`config.mk`:
```
export PLATFORM = ihp-sg13g2
export DESIGN_NAME = simd_sat_alu_pipe
export DESIGN_NICKNAME = d
export VERILOG_FILES = /design/src/rtl/simd_sat_alu_pipe.sv
export SDC_FILE = /design/constraint.sdc
export NUM_CORES = 1
export LEC_CHECK = 0
export BUFFER_PORTS_ARGS = -buffer_cell sg13g2_buf_2
export CAP_MARGIN = 20
export CORE_MARGIN = 30
export CORE_UTILIZATION = 60
export CTS_BUF_LIST = sg13g2_buf_2
export DETAILED_ROUTE_END_ITERATION = 10
export PLACE_DENSITY = 0.8
export SLEW_MARGIN = 25
export SYNTH_ARGS = -nofsm -noshare
export SYNTH_HDL_FRONTEND = slang
export SYNTH_SLANG_ARGS = --single-unit
```
`constraint.sdc`:
```
create_clock -name clk -period 2.8 [get_ports clk]
set_input_delay 0.42 -clock clk [delete_from_list [all_inputs] [get_ports clk]]
set_output_delay 0.42 -clock clk [all_outputs]
set_load 0.005 [all_outputs]
```
`src/rtl/simd_sat_alu_pipe.sv`:
```
// Two-stage packed-SIMD add/subtract with per-group signed/unsigned saturation,
// sticky per-lane overflow status and a saturating saturation-event counter.
module simd_sat_alu_pipe #(
   parameter  int LANES  = 4,
   parameter  int LANE_W = 4,
   parameter  int CNT_W  = 16,
   localparam int WS     = $clog2(LANES),
   localparam int W      = LANES * LANE_W
) (
   input  logic             clk,
   input  logic             rst,
   input  logic             in_valid,
   output logic             in_ready,
   input  logic [W-1:0]     in_a,
   input  logic [W-1:0]     in_b,
   input  logic [WS-1:0]    in_width,
   input  logic             in_sub,
   input  logic             in_sat,
   input  logic             in_uns,
   output logic             out_valid,
   input  logic             out_ready,
   output logic [W-1:0]     out_result,
   output logic [LANES-1:0] out_ovf,
   output logic [LANES-1:0] ovf_sticky,
   input  logic             clr_sticky,
   output logic [CNT_W-1:0] sat_count
);

   localparam logic [CNT_W-1:0] CNT_MAX = '1;

   logic             s1_valid;
   logic [W-1:0]     s1_a;
   logic [W-1:0]     s1_b;
   logic [WS-1:0]    s1_width;
   logic             s1_sub;
   logic             s1_sat;
   logic             s1_uns;

   logic             s2_valid;
   logic [W-1:0]     s2_result;
   logic [LANES-1:0] s2_ovf;
   logic             s2_evt;
   logic             s2_ready;
   logic             deliver;

   logic [WS-1:0]    g_mask;
   logic [LANES-1:0] grp_lo;
   logic [LANES-1:0] grp_hi;
   logic [W-1:0]     raw_sum;
   logic [W-1:0]     sat_result;
   logic [LANES-1:0] lane_ovf;
   logic             sat_evt;

   logic [LANES-1:0] sticky_nxt;
   logic [CNT_W-1:0] cnt_nxt;

   assign s2_ready = !s2_valid || out_ready;
   assign in_ready = !s1_valid || s2_ready;
   assign deliver  = s2_valid && out_ready;

   always_ff @(posedge clk or posedge rst) begin
      if (rst) begin
         s1_valid <= 1'b0;
         s1_a     <= '0;
         s1_b     <= '0;
         s1_width <= '0;
         s1_sub   <= 1'b0;
         s1_sat   <= 1'b0;
         s1_uns   <= 1'b0;
      end else if (in_ready) begin
         s1_valid <= in_valid;
         if (in_valid) begin
            s1_a     <= in_a;
            s1_b     <= in_b;
            s1_width <= in_width;
            s1_sub   <= in_sub;
            s1_sat   <= in_sat;
            s1_uns   <= in_uns;
         end
      end
   end

   // Lane-index mask for the group; widths beyond log2(LANES) saturate to all ones.
   always_comb begin
      g_mask = '0;
      for (int k = 0; k < WS; k++) begin
         if (k < int'(s1_width)) g_mask[k] = 1'b1;
      end
      grp_lo = '0;
      grp_hi = '0;
      for (int i = 0; i < LANES; i++) begin
         grp_lo[i] = ((WS'(i) & g_mask) == '0);
         grp_hi[i] = ((WS'(i) & g_mask) == g_mask);
      end
   end

   always_comb begin
      logic             carry;
      logic             msb_cin;
      logic [LANE_W-1:0] lb;
      logic [LANE_W:0]   lsum;
      raw_sum  = '0;
      lane_ovf = '0;
      carry    = 1'b0;
      msb_cin  = 1'b0;
      lb       = '0;
      lsum     = '0;
      for (int i = 0; i < LANES; i++) begin
         lb = s1_b[i*LANE_W +: LANE_W] ^ {LANE_W{s1_sub}};
         if (grp_lo[i]) carry = s1_sub;
         lsum = {1'b0, s1_a[i*LANE_W +: LANE_W]} + {1'b0, lb} + {{LANE_W{1'b0}}, carry};
         msb_cin = s1_a[i*LANE_W + LANE_W - 1] ^ lb[LANE_W-1] ^ lsum[LANE_W-1];
         raw_sum[i*LANE_W +: LANE_W] = lsum[LANE_W-1:0];
         if (grp_hi[i]) begin
            lane_ovf[i] = s1_uns ? (lsum[LANE_W] ^ s1_sub) : (msb_cin ^ lsum[LANE_W]);
         end
         carry = lsum[LANE_W];
      end
   end

   // Walk lanes MS to LS so each lane inherits its group's flag and A sign.
   always_comb begin
      logic grp_o;
      logic grp_sign;
      sat_result = raw_sum;
      grp_o      = 1'b0;
      grp_sign   = 1'b0;
      for (int i = LANES - 1; i >= 0; i--) begin
         if (grp_hi[i]) begin
            grp_o    = lane_ovf[i];
            grp_sign = s1_a[i*LANE_W + LANE_W - 1];
         end
         if (s1_sat && grp_o) begin
            if (s1_uns) begin
               sat_result[i*LANE_W +: LANE_W] = {LANE_W{!s1_sub}};
            end else if (grp_hi[i]) begin
               sat_result[i*LANE_W +: LANE_W] = {grp_sign, {(LANE_W-1){!grp_sign}}};
            end else begin
               sat_result[i*LANE_W +: LANE_W] = {LANE_W{!grp_sign}};
            end
         end
      end
      sat_evt = s1_sat && (|lane_ovf);
   end

   always_ff @(posedge clk or posedge rst) begin
      if (rst) begin
         s2_valid  <= 1'b0;
         s2_result <= '0;
         s2_ovf    <= '0;
         s2_evt    <= 1'b0;
      end else if (s2_ready) begin
         s2_valid <= s1_valid;
         if (s1_valid) begin
            s2_result <= sat_result;
            s2_ovf    <= lane_ovf;
            s2_evt    <= sat_evt;
         end
      end
   end

   // Clear applies before the delivering beat so that beat's event is kept.
   always_comb begin
      sticky_nxt = clr_sticky ? '0 : ovf_sticky;
      cnt_nxt    = clr_sticky ? '0 : sat_count;
      if (deliver) begin
         sticky_nxt = sticky_nxt | s2_ovf;
         if (s2_evt && (cnt_nxt != CNT_MAX)) cnt_nxt = cnt_nxt + CNT_W'(1);
      end
   end

   always_ff @(posedge clk or posedge rst) begin
      if (rst) begin
         ovf_sticky <= '0;
         sat_count  <= '0;
      end else begin
         ovf_sticky <= sticky_nxt;
         sat_count  <= cnt_nxt;
      end
   end

   assign out_valid  = s2_valid;
   assign out_result = s2_result;
   assign out_ovf    = s2_ovf;

endmodule

```
==> results of run 1 <==
-- final cells by class --
cell class	count	area, um^2
timing repair buffer	145	1200
multi-input combinational	496	5430
fill	832	5850
sequential	80	3920
inverter	29	160
clock buffer	17	154
-- layout by cell type, fill, tap and decap left out, types with 4 or more instances in the layout --
cell	synthesis	layout
buf_2	3	100
dfrbpq_1	80	80
buf_1	32	62
o21ai_1	61	61
nand2_1	53	53
a21oi_1	50	50
nor2_1	47	47
mux2_1	45	45
xnor2_1	43	43
inv_1	28	28
nand3_1	22	22
nand2b_1	21	21
a221oi_1	19	19
xor2_1	19	19
nor2b_1	17	17
a21o_1	14	14
nor3_1	12	12
and2_1	12	12
a22oi_1	11	11
nand4_1	7	7
or2_1	6	6
nand3b_1	5	5
or3_1	5	5
mux2_2	5	5
nor4_1	4	4
-- worst min path at each step --
stage	endpoint	slack (ns)	cells past startpoint
5_1_grt	s1_valid	0.19	2
6_report	s1_valid	0.25	2
2_1_floorplan	s2_evt	0.27	2
3_5_place_dp	ovf_sticky[1]	0.28	2
4_1_cts	s1_width[0]	0.23	2
3_3_place_gp	out_result[4]	0.27	2
-- Yosys cell counts, types with 2 or more instances --
cell type,number
nor2b_1,17
o21ai_1,61
dfrbpq_1,80
and2_1,12
nand3b_1,5
nand2_1,53
buf_4,13
a21oi_1,50
a21oi_2,3
mux2_2,5
nor3_1,12
buf_1,32
a22oi_1,11
and4_1,3
nand2b_1,21
buf_2,3
xor2_1,19
inv_1,28
nor2_1,47
a21o_1,14
nand4_1,7
or2_1,6
a221oi_1,19
nor4_1,4
and3_1,3
or3_1,5
mux2_1,45
buf_8,12
xnor2_1,43
nand3_1,22
nor3_2,2
nor2b_2,2
-- report_power, final --
group	internal, mW	switching (mW)	total (mW)
Combinational	0.588	0.664	1.25
Clock	0.118	0.241	0.360
Sequential	1.83	0.133	1.96
Total	2.54	1.04	3.58
-- sequential cells by signal (all words and copies together) (netlist names), 2 cells and up --
signal      cells
out_result     16
out_ovf         4
s1_a           16
ovf_sticky      4
s1_b           16
sat_count      16
s1_width        2
-- logic make-up after synthesis --
logic type	count (synthesis)
and+or+nand+nor	226
AOI/OAI and AO/OA	158
buffers and inverters	89
DFF	80
xor gates and xnor gates	62
muxes	50
-- metal layers --
layer / wire [um] / track usage, %
Metal4: 948 / 0.0611
Metal3: 9060 / 11.7
Metal2: 9930 / 18.0
Metal5: 8 / 0
-- through the flow --
stage / utilization, % / hold slack (ns)
after global routing: 65.0 / 0.193
final: 65.0 / 0.249
after CTS: 65.0 / 0.229
after floorplan: - / 0.266
after global placement: 64.1 / 0.274
after detailed placement: 64.1 / 0.282
-- worst register-to-register path, stage by stage (launching register included) --
cell and delay (ns):
dfrbpq_1 0.27, buf_1 0.18, buf_1 0.18, and2_1 0.14, a221oi_1 0.10, nand2b_1 0.12, a221oi_1 0.19, o21ai_1 0.10
a221oi_1 0.29, mux2_2 0.28, o21ai_1 0.25, a21oi_1 0.12, or3_1 0.13
==> key figures, run 1 <==
Run status
  • Failing checks: fanout limit
  • Status: finished with violations

Die
  • Die Ht: 191 um
  • IO Count: 84
  • Well-Tap Cells: 0
  • Starting Density: 61.3%
  • Core box area: 16,700 um^2
  • Die ar.: 36,400 um^2
  • Die X: 191 um
  • Rows: 34

Timing
  • Pins Over Slew Limit: 0
  • Total negative slack: 0 ns
  • Worst Skew: 0.0162 ns
  • RSZ-0062 raised after global routing: no
  • Setup WS post-layout: 0.314 ns
  • Worst slew margin: 87.1%
  • Endpoints failing hold: 0
  • Tmin final: 2.49 ns
  • Final setup fails: 0
  • Fin crit share: 88.8%
  • Max-fanout violation count: 1
  • Worst-Margin Slew: 0.322 ns
  • FMAX: 0.402 GHz

Critical path
  • Crit path kind: reg2reg
  • CP cell instances: buf_1 -> buf_1 -> and2_1 -> a221oi_1 -> nand2b_1 -> a221oi_1 -> o21ai_1 -> a221oi_1 -> mux2_2 -> o21ai_1 -> a21oi_1 -> or3_1
  • Reg-to-Reg Start: s1_sub
  • Slowest cell on the critical path: a221oi_1
  • Flop2flop setup slack: 0.31 ns
  • Worst path depth: 12
  • Type of element launching the critical path: register
  • Critical path capture point type: register
  • Reg2reg end: out_result[9]
  • Most frequent CP cell: a221oi_1
  • Reg2Reg Depth: 12
  • Crit path to: out_result[9]
  • Crit path max fanout: 8
  • Slowest cell delay on critical path: 0.29 ns
  • CP required: 3.02 ns
  • Worst Path Buf+Inv: 2
  • Crit. Startpoint: s1_sub
  • Arrival @ worst endpoint: 2.70 ns
  • Top delay family on crit path: compound AO/OA/AOI/OAI gates

CTS
  • Clk slew on worst S/H paths: 0.07 ns
  • Root Buffer: buf_2
  • CTS tree: done
  • H-tree depth: 4
  • CTS Buffer Depth: 2
  • Num CTS Buffers: 17
  • Hold-fix buffer count after cts: 0
  • Post-CTS resize count: 0
  • Clock Sink Count: 80
  • Post-CTS Setup Bufs: 0
  • Clock Latency Late Sink: 0.34 ns

Route
  • Drt initial violations: 306
  • Vias per cell: 6.52
  • DR WL/cell: 26.0 um
  • Total iterations of the first detailed-routing run: 4
  • Total Routed Length: 19,900 um
  • Via Count: 4,999
  • Final antenna-violating net count: 0
  • Residual DRC: 0

GRT
  • Vias in the first global route: 4,782
  • First-pass GRT wire length: 30,800 um
  • Overall routing resource usage: 7.29%
  • Grt total ovfl: 0
  • Largest net degree at the start of global routing: 17
  • Initial antenna violation count: 0

Logic synthesis
  • Cells after Synth: 665
  • Synthesis Warnings: 1
  • Largest family of logic cells by synthesized area: simple AND/OR/NAND/NOR gates
  • Simple-Gate Fraction of Synth Area: 19.5%
  • Leading area contributor after synthesis: dfrbpq_1
  • Synth Flop Type: dfrbpq_1
  • Complex-gate fraction of the synthesized area: 15.8%
  • Mapped cell area: 10,200 um^2
  • Avg Synthesized Cell Area: 15.4 um^2
  • Post-synth cell types: 38
  • Synth top area cells: dfrbpq_1 (38%), mux2_1 (8.0%), xnor2_1 (6.1%)
  • Post-synthesis net count: 707
  • Sequential area share after synthesis: 38.3%
  • Share of the synthesized area in the top cell type: 38.3%
  • FF+latch count, synth: 80
  • Post-synthesis mux area share: 8.94%
  • Xor/xnor cell area share of the yosys netlist: 8.79%

Finish
  • Layout area overhead: 6.11%
  • Post-Layout Cell Count: 767
  • Post-route cell area: 10,900 um^2
  • Final nets: 811
  • Layout cell share with drive strength beyond 1: 15.3%
  • N_diodes: 0

Place
  • Placed Area: 10,700 um^2
  • Post-place setup slack: 0.359 ns
  • Post-DP HPWL: 16,100 um
  • Final GP Congestion: 0.535
  • Input/output buffers: 83
  • Placed Instances: 750

Job
  • Max-Cap Viols: 0

Power and ir drop
  • Leakage: 429 nW
  • Pwr Total: 3.58 mW
  • P per Cell Area: 329 nW/um^2
  • Worst vdd ir: 5100 uV

Worst hold path
  • Min-delay src: in_valid
  • Hold Crit Class: in2reg
Power figures use the tool's default switching activity.
==> run 2: changes to the inputs <==
--- a/config.mk
+++ b/config.mk
@@ -8,10 +8,11 @@
 export BUFFER_PORTS_ARGS = -buffer_cell sg13g2_buf_2
 export CAP_MARGIN = 20
 export CORE_MARGIN = 30
-export CORE_UTILIZATION = 60
+export CORE_UTILIZATION = 65
 export CTS_BUF_LIST = sg13g2_buf_2
 export DETAILED_ROUTE_END_ITERATION = 10
-export PLACE_DENSITY = 0.8
+export PLACE_DENSITY = 0.86
+export RECOVER_POWER = 50
 export SLEW_MARGIN = 25
 export SYNTH_ARGS = -nofsm -noshare
 export SYNTH_HDL_FRONTEND = slang
==> constraint.sdc (replaced) <==
create_clock -name clk -period 3.1 [get_ports clk]
set_input_delay 0.465 -clock clk [delete_from_list [all_inputs] [get_ports clk]]
set_output_delay 0.465 -clock clk [all_outputs]
set_load 0.005 [all_outputs]
==> run 2 against run 1 <==
- the flow still finishes with violations (fanout limit)
- global-route usage grew 0.51 points
- total power decreased by 9.8%
- clock skew about the same
- core utilization increased by 4.3 points
- register-to-register slack is essentially flat
- routed wire length rose by 0.63%
- critical path type unchanged
- critical endpoint is now out_result[10]
- largest cell class unchanged
==> key figures, run 2 (synthesis gave the netlist of run 1 again) <==
Finish
  • Most frequent cells in the layout: buf_1 (81), buf_2 (80), dfrbpq_1 (80)
  • Post-route cell area: 10,800 um^2
  • N_diodes: 0
  • Layout area overhead: 5.69%
  • Final nets: 810
  • Final core utilization: 69.3%
  • Layout cell share with drive strength beyond 1: 12.7%
  • Commonest non-fill, non-tap cell in the layout: buf_1

Power and ir drop
  • Worst vdd ir: 8170 uV
  • Pwr Total: 3.22 mW
  • P per Cell Area: 298 nW/um^2
  • Leakage: 361 nW

CTS
  • Clk slew on worst S/H paths: 0.08 ns
  • H-tree depth: 4
  • Clock Latency Late Sink: 0.33 ns
  • Post-CTS resize count: 0
  • Num CTS Buffers: 17
  • Root Buffer: buf_2
  • CTS tree: done
  • Post-CTS Setup Bufs: 0
  • Hold-fix buffer count after cts: 0
  • CTS Buffer Depth: 2
  • Clock Sink Count: 80

Run status
  • Failing checks: fanout limit
  • Status: finished with violations

Route
  • Residual DRC: 0
  • Drt initial violations: 306
  • Total Routed Length: 20,100 um
  • Total iterations of the first detailed-routing run: 5
  • Final antenna-violating net count: 0
  • DR WL/cell: 26.2 um
  • Vias per cell: 6.53
  • Via Count: 5,004

GRT
  • First-pass GRT wire length: 31,500 um
  • Overall routing resource usage: 7.80%
  • Initial antenna violation count: 0
  • Grt total ovfl: 0
  • Vias in the first global route: 4,899
  • Largest net degree at the start of global routing: 17

Die
  • Die Ht: 186 um
  • IO Count: 84
  • Starting Density: 65.6%
  • Rows: 33
  • Die X: 186 um
  • Core box area: 15,600 um^2
  • Well-Tap Cells: 0
  • Die ar.: 34,400 um^2

Critical path
  • CP required: 3.31 ns
  • CP cell instances: buf_2 -> buf_1 -> buf_1 -> nor4_1 -> nand2b_2 -> a221oi_1 -> o21ai_1 -> a221oi_1 -> mux2_2 -> o21ai_1 -> a21oi_1 -> or3_1
  • Crit path max fanout: 8
  • Crit path kind: reg2reg
  • Slowest cell on the critical path: a221oi_1
  • Crit. Startpoint: s1_sub
  • Type of element launching the critical path: register
  • Reg-to-Reg Start: s1_sub
  • Critical path capture point type: register
  • Arrival @ worst endpoint: 2.99 ns
  • Slowest cell delay on critical path: 0.42 ns

Timing
  • Worst Skew: 0.0160 ns
  • Setup WS post-layout: 0.322 ns
  • Max-fanout violation count: 1
  • Endpoints failing hold: 0
  • Tmin final: 2.78 ns
  • Total negative slack: 0 ns
  • RSZ-0062 raised after global routing: no
  • Worst slew margin: 80.4%
  • Worst-Margin Slew: 0.491 ns
  • FMAX: 0.360 GHz
  • Final setup fails: 0
  • Pins Over Slew Limit: 0
  • Fin crit share: 89.6%

Place
  • Placed Area: 10,700 um^2
  • Input/output buffers: 83
  • Final GP Congestion: 0.528
  • Post-place setup slack: 0.423 ns
  • Post-DP HPWL: 16,300 um

Job
  • Max-Cap Viols: 0

Worst hold path
  • Hold Crit Class: reg2reg
  • Min-delay src: out_result[4]
## run 2: changes by cell type in the layout (fill, tap and decap cells not counted), sizes merged
cell,previous run,this run
buf,162,161
## run 2: per-stage QoR
| stage | hold WS, ns | std cells |
|---|---|---|
| finish | 0.293 | 766 |
| global route | 0.253 | 766 |
| CTS | 0.283 | 766 |
| detailed placement | 0.277 | 749 |
| global placement | 0.277 | 749 |
| floorplan | 0.266 | 665 |
## run 2: routing by layer
metal	vias to the layer above	GRT usage [%]	routed length (um)
Metal1	2546	-	-
Metal2	2265	20.1	10300
Metal3	185	11.8	8720
Metal4	8	0.156	1040
Metal5	-	0	48
## run 2: power by group
part / internal (mW) / switching (mW)
Combinational: 0.513 / 0.612
Clock: 0.107 / 0.218
Sequential: 1.65 / 0.120
Total: 2.27 / 0.950
## run 2: final timing paths
check	end	slack, ns	depth (start not counted)
worst min-delay path	out_result[4]	0.29	2
worst min register to register	out_result[4]	0.29	2
max in group asynchronous	sat_count[5]	1.85	5
min in group asynchronous	s1_a[2]	0.47	2
worst max-delay path	out_result[10]	0.32	12
worst max register to register	out_result[10]	0.32	12
## run 2: layout make-up
| cell class | count | area (um^2) |
|---|---|---|
| Inverter | 29 | 160 |
| Fill cell | 752 | 4800 |
| Multi-Input combinational cell | 496 | 5430 |
| Sequential cell | 80 | 3920 |
| Clock buffer | 17 | 154 |
| Timing Repair Buffer | 144 | 1160 |
## run 2: worst max-delay path: cells and delay by family (launching register included)
kind | cells | cell delay [ns]
AOI/OAI and AO/OA | 5 | 1.13
muxes | 1 | 0.30
and+or+nand+nor | 3 | 0.37
buffers and inverters | 3 | 0.57
DFF | 1 | 0.29
==> run 3: changes to the inputs <==
--- a/config.mk
+++ b/config.mk
@@ -7,11 +7,12 @@
 export LEC_CHECK = 0
 export BUFFER_PORTS_ARGS = -buffer_cell sg13g2_buf_2
 export CAP_MARGIN = 20
+export CORE_ASPECT_RATIO = 0.75
 export CORE_MARGIN = 30
 export CORE_UTILIZATION = 65
 export CTS_BUF_LIST = sg13g2_buf_2
 export DETAILED_ROUTE_END_ITERATION = 10
-export PLACE_DENSITY = 0.86
+export PLACE_DENSITY = 0.92
 export RECOVER_POWER = 50
 export SLEW_MARGIN = 25
 export SYNTH_ARGS = -nofsm -noshare
==> run 3 against run 2 <==
- the run still ends with fanout limit unresolved
- critical path depth up 1
- count of clock-buffer cells in the layout is the same
- core utilization up 1.6 points
- die area up 0.45%
- via count grew 3.9%
- flip-flop and latch count did not move
- critical path type unchanged
==> key figures, run 3 (synthesis gave the netlist of run 1 again) <==
CTS
  • Hold-fix buffer count after cts: 0
  • Clk slew on worst S/H paths: 0.07 ns
  • H-tree depth: 4
  • CTS tree: done
  • CTS Buffer Depth: 2
  • Clock Latency Late Sink: 0.33 ns
  • Clock Sink Count: 80
  • Post-CTS resize count: 0
  • Post-CTS Setup Bufs: 0
  • Num CTS Buffers: 17
  • Root Buffer: buf_2

Critical path
  • CP required: 3.32 ns
  • Arrival @ worst endpoint: 2.98 ns
  • CP cell instances: buf_2 -> buf_1 -> buf_1 -> and2_1 -> a21oi_1 -> nand2b_1 -> a221oi_1 -> o21ai_1 -> a221oi_1 -> mux2_2 -> o21ai_1 -> a21oi_1 -> or3_1
  • Type of element launching the critical path: register
  • Slowest cell on the critical path: a221oi_1
  • Reg2reg end: out_result[9]
  • Reg2Reg Depth: 13
  • Crit path max fanout: 8
  • Slowest cell delay on critical path: 0.44 ns
  • Crit path kind: reg2reg
  • Reg-to-Reg Start: s1_sub
  • Critical path capture point type: register
  • Flop2flop setup slack: 0.34 ns

Power and ir drop
  • Flop pwr share: 54.5%
  • Int Pwr: 2.27 mW
  • Sw Share: 30.5%
  • Worst vdd ir: 5770 uV
  • Switching power: 0.994 mW
  • Leakage: 341 nW
  • Gate power share: 35.3%
  • Clk pwr share: 10.2%
  • P per Cell Area: 301 nW/um^2

Die
  • Core box area: 15,300 um^2
  • IO Count: 84
  • Die X: 205 um
  • Die ar.: 34,600 um^2
  • Well-Tap Cells: 0
  • Die Ht: 169 um
  • Rows: 28
  • Starting Density: 67.0%

Route
  • Drt initial violations: 457
  • DRT Metal2 WL: 10,400 um
  • Total iterations of the first detailed-routing run: 5
  • Via Count: 5,201
  • Vias per cell: 6.77
  • Metal3 wire len: 10,100 um
  • Residual DRC: 0
  • Routed Metal4 length: 1140 um
  • DR WL/cell: 28.2 um
  • Final antenna-violating net count: 0
  • Total Routed Length: 21,600 um

Worst hold path
  • Hold Crit Class: reg2reg
  • Hold Path End: out_result[4]
  • Worst Hold Depth: 2
  • Min-delay src: out_result[4]

GRT
  • Overall routing resource usage: 8.24%
  • Largest net degree at the start of global routing: 17
  • First-pass GRT wire length: 33,400 um
  • Grt total ovfl: 0
  • Initial antenna violation count: 0
  • Vias in the first global route: 5,001

Timing
  • Tmin final: 2.76 ns
  • Worst Skew: 0.0138 ns
  • Final setup fails: 0
  • Fin crit share: 89.2%
  • Total negative slack: 0 ns
  • Max-fanout violation count: 1
  • Pins Over Slew Limit: 0
  • Worst slew margin: 79.6%
  • RSZ-0062 raised after global routing: no
  • Setup WS post-layout: 0.336 ns
  • FMAX: 0.362 GHz
  • Worst-Margin Slew: 0.512 ns
  • Endpoints failing hold: 0

Job
  • Max-Cap Viols: 0

Run status
  • Failing checks: fanout limit
  • Status: finished with violations

Finish
  • Fill count: 721
  • Final nets: 812
  • N_diodes: 0
  • Most frequent cells in the layout: buf_1 (88), dfrbpq_1 (80), buf_2 (75)
  • Commonest non-fill, non-tap cell in the layout: buf_1
  • Layout area overhead: 5.74%
  • Layout cell share with drive strength beyond 1: 12.0%
  • Final core utilization: 70.8%

Place
  • Input/output buffers: 83
  • Final GP Congestion: 0.533
  • Post-DP HPWL: 17,600 um
  • Post-place setup slack: 0.426 ns
==> run 3: changes by cell type in the layout (fill, tap and decap cells not counted), sizes merged <==
cell,before,now
buf,161,163
==> run 3: power by group through the flow <==
stage          combinational, mW  sequential (mW)  clock (mW)
3_5_place_dp                1.15             1.80           0
4_1_cts                     1.16             1.78       0.335
6_report                    1.15             1.78       0.333
2_1_floorplan              0.914             1.74           0
3_3_place_gp                1.10             1.79           0
5_1_grt                     1.25             1.80       0.371
==> run 3: worst max-delay path by stage <==
stage          startpoint       endpoint  slack, ns  cells after the start
2_1_floorplan         rst     out_ovf[0]       1.04                      1
3_3_place_gp       s1_sub  out_result[9]       0.59                     13
3_5_place_dp       s1_sub  out_result[9]       0.43                     13
4_1_cts            s1_sub  out_result[9]       0.40                     13
5_1_grt            s1_sub  out_result[9]       0.09                     13
6_report           s1_sub  out_result[9]       0.34                     13
==> run 3: cell type report <==
type                       count  area [um^2]  share of cell area [%]
timing repair buffer         146         1160                    10.8
sequential                    80         3920                    36.2
inverter                      29          160                    1.47
multi-input combinational    496         5430                    50.2
clock buffer                  17          154                    1.42
==> run 3: worst max-delay path, delay by kind of cell, from the launching register on <==
kind | cells | cell delay [ns]
AO/OA/AOI/OAI | 6 | 1.26
buffers and inverters | 3 | 0.44
flip-flops | 1 | 0.27
multiplexers | 1 | 0.31
AND/OR/NAND/NOR | 3 | 0.38
==> run 3: metal layers <==
metal,GRT usage (%),part of all wire (%),vias to the layer above
Metal5,0,0.10,-
Metal1,-,-,2547
Metal3,13.7,47,248
Metal2,19.8,48,2401
Metal4,0,5.3,5
==> run 3: through the flow <==
stage,total power [mW],cell area (um^2),hold slack (ns),std cells
after floorplan,2.66,10200,0.266,665
after global placement,2.89,10700,0.279,751
after detailed placement,2.96,10700,0.284,751
after CTS,3.27,10900,0.300,768
after global routing,3.42,10800,0.265,768
final,3.26,10800,0.301,768
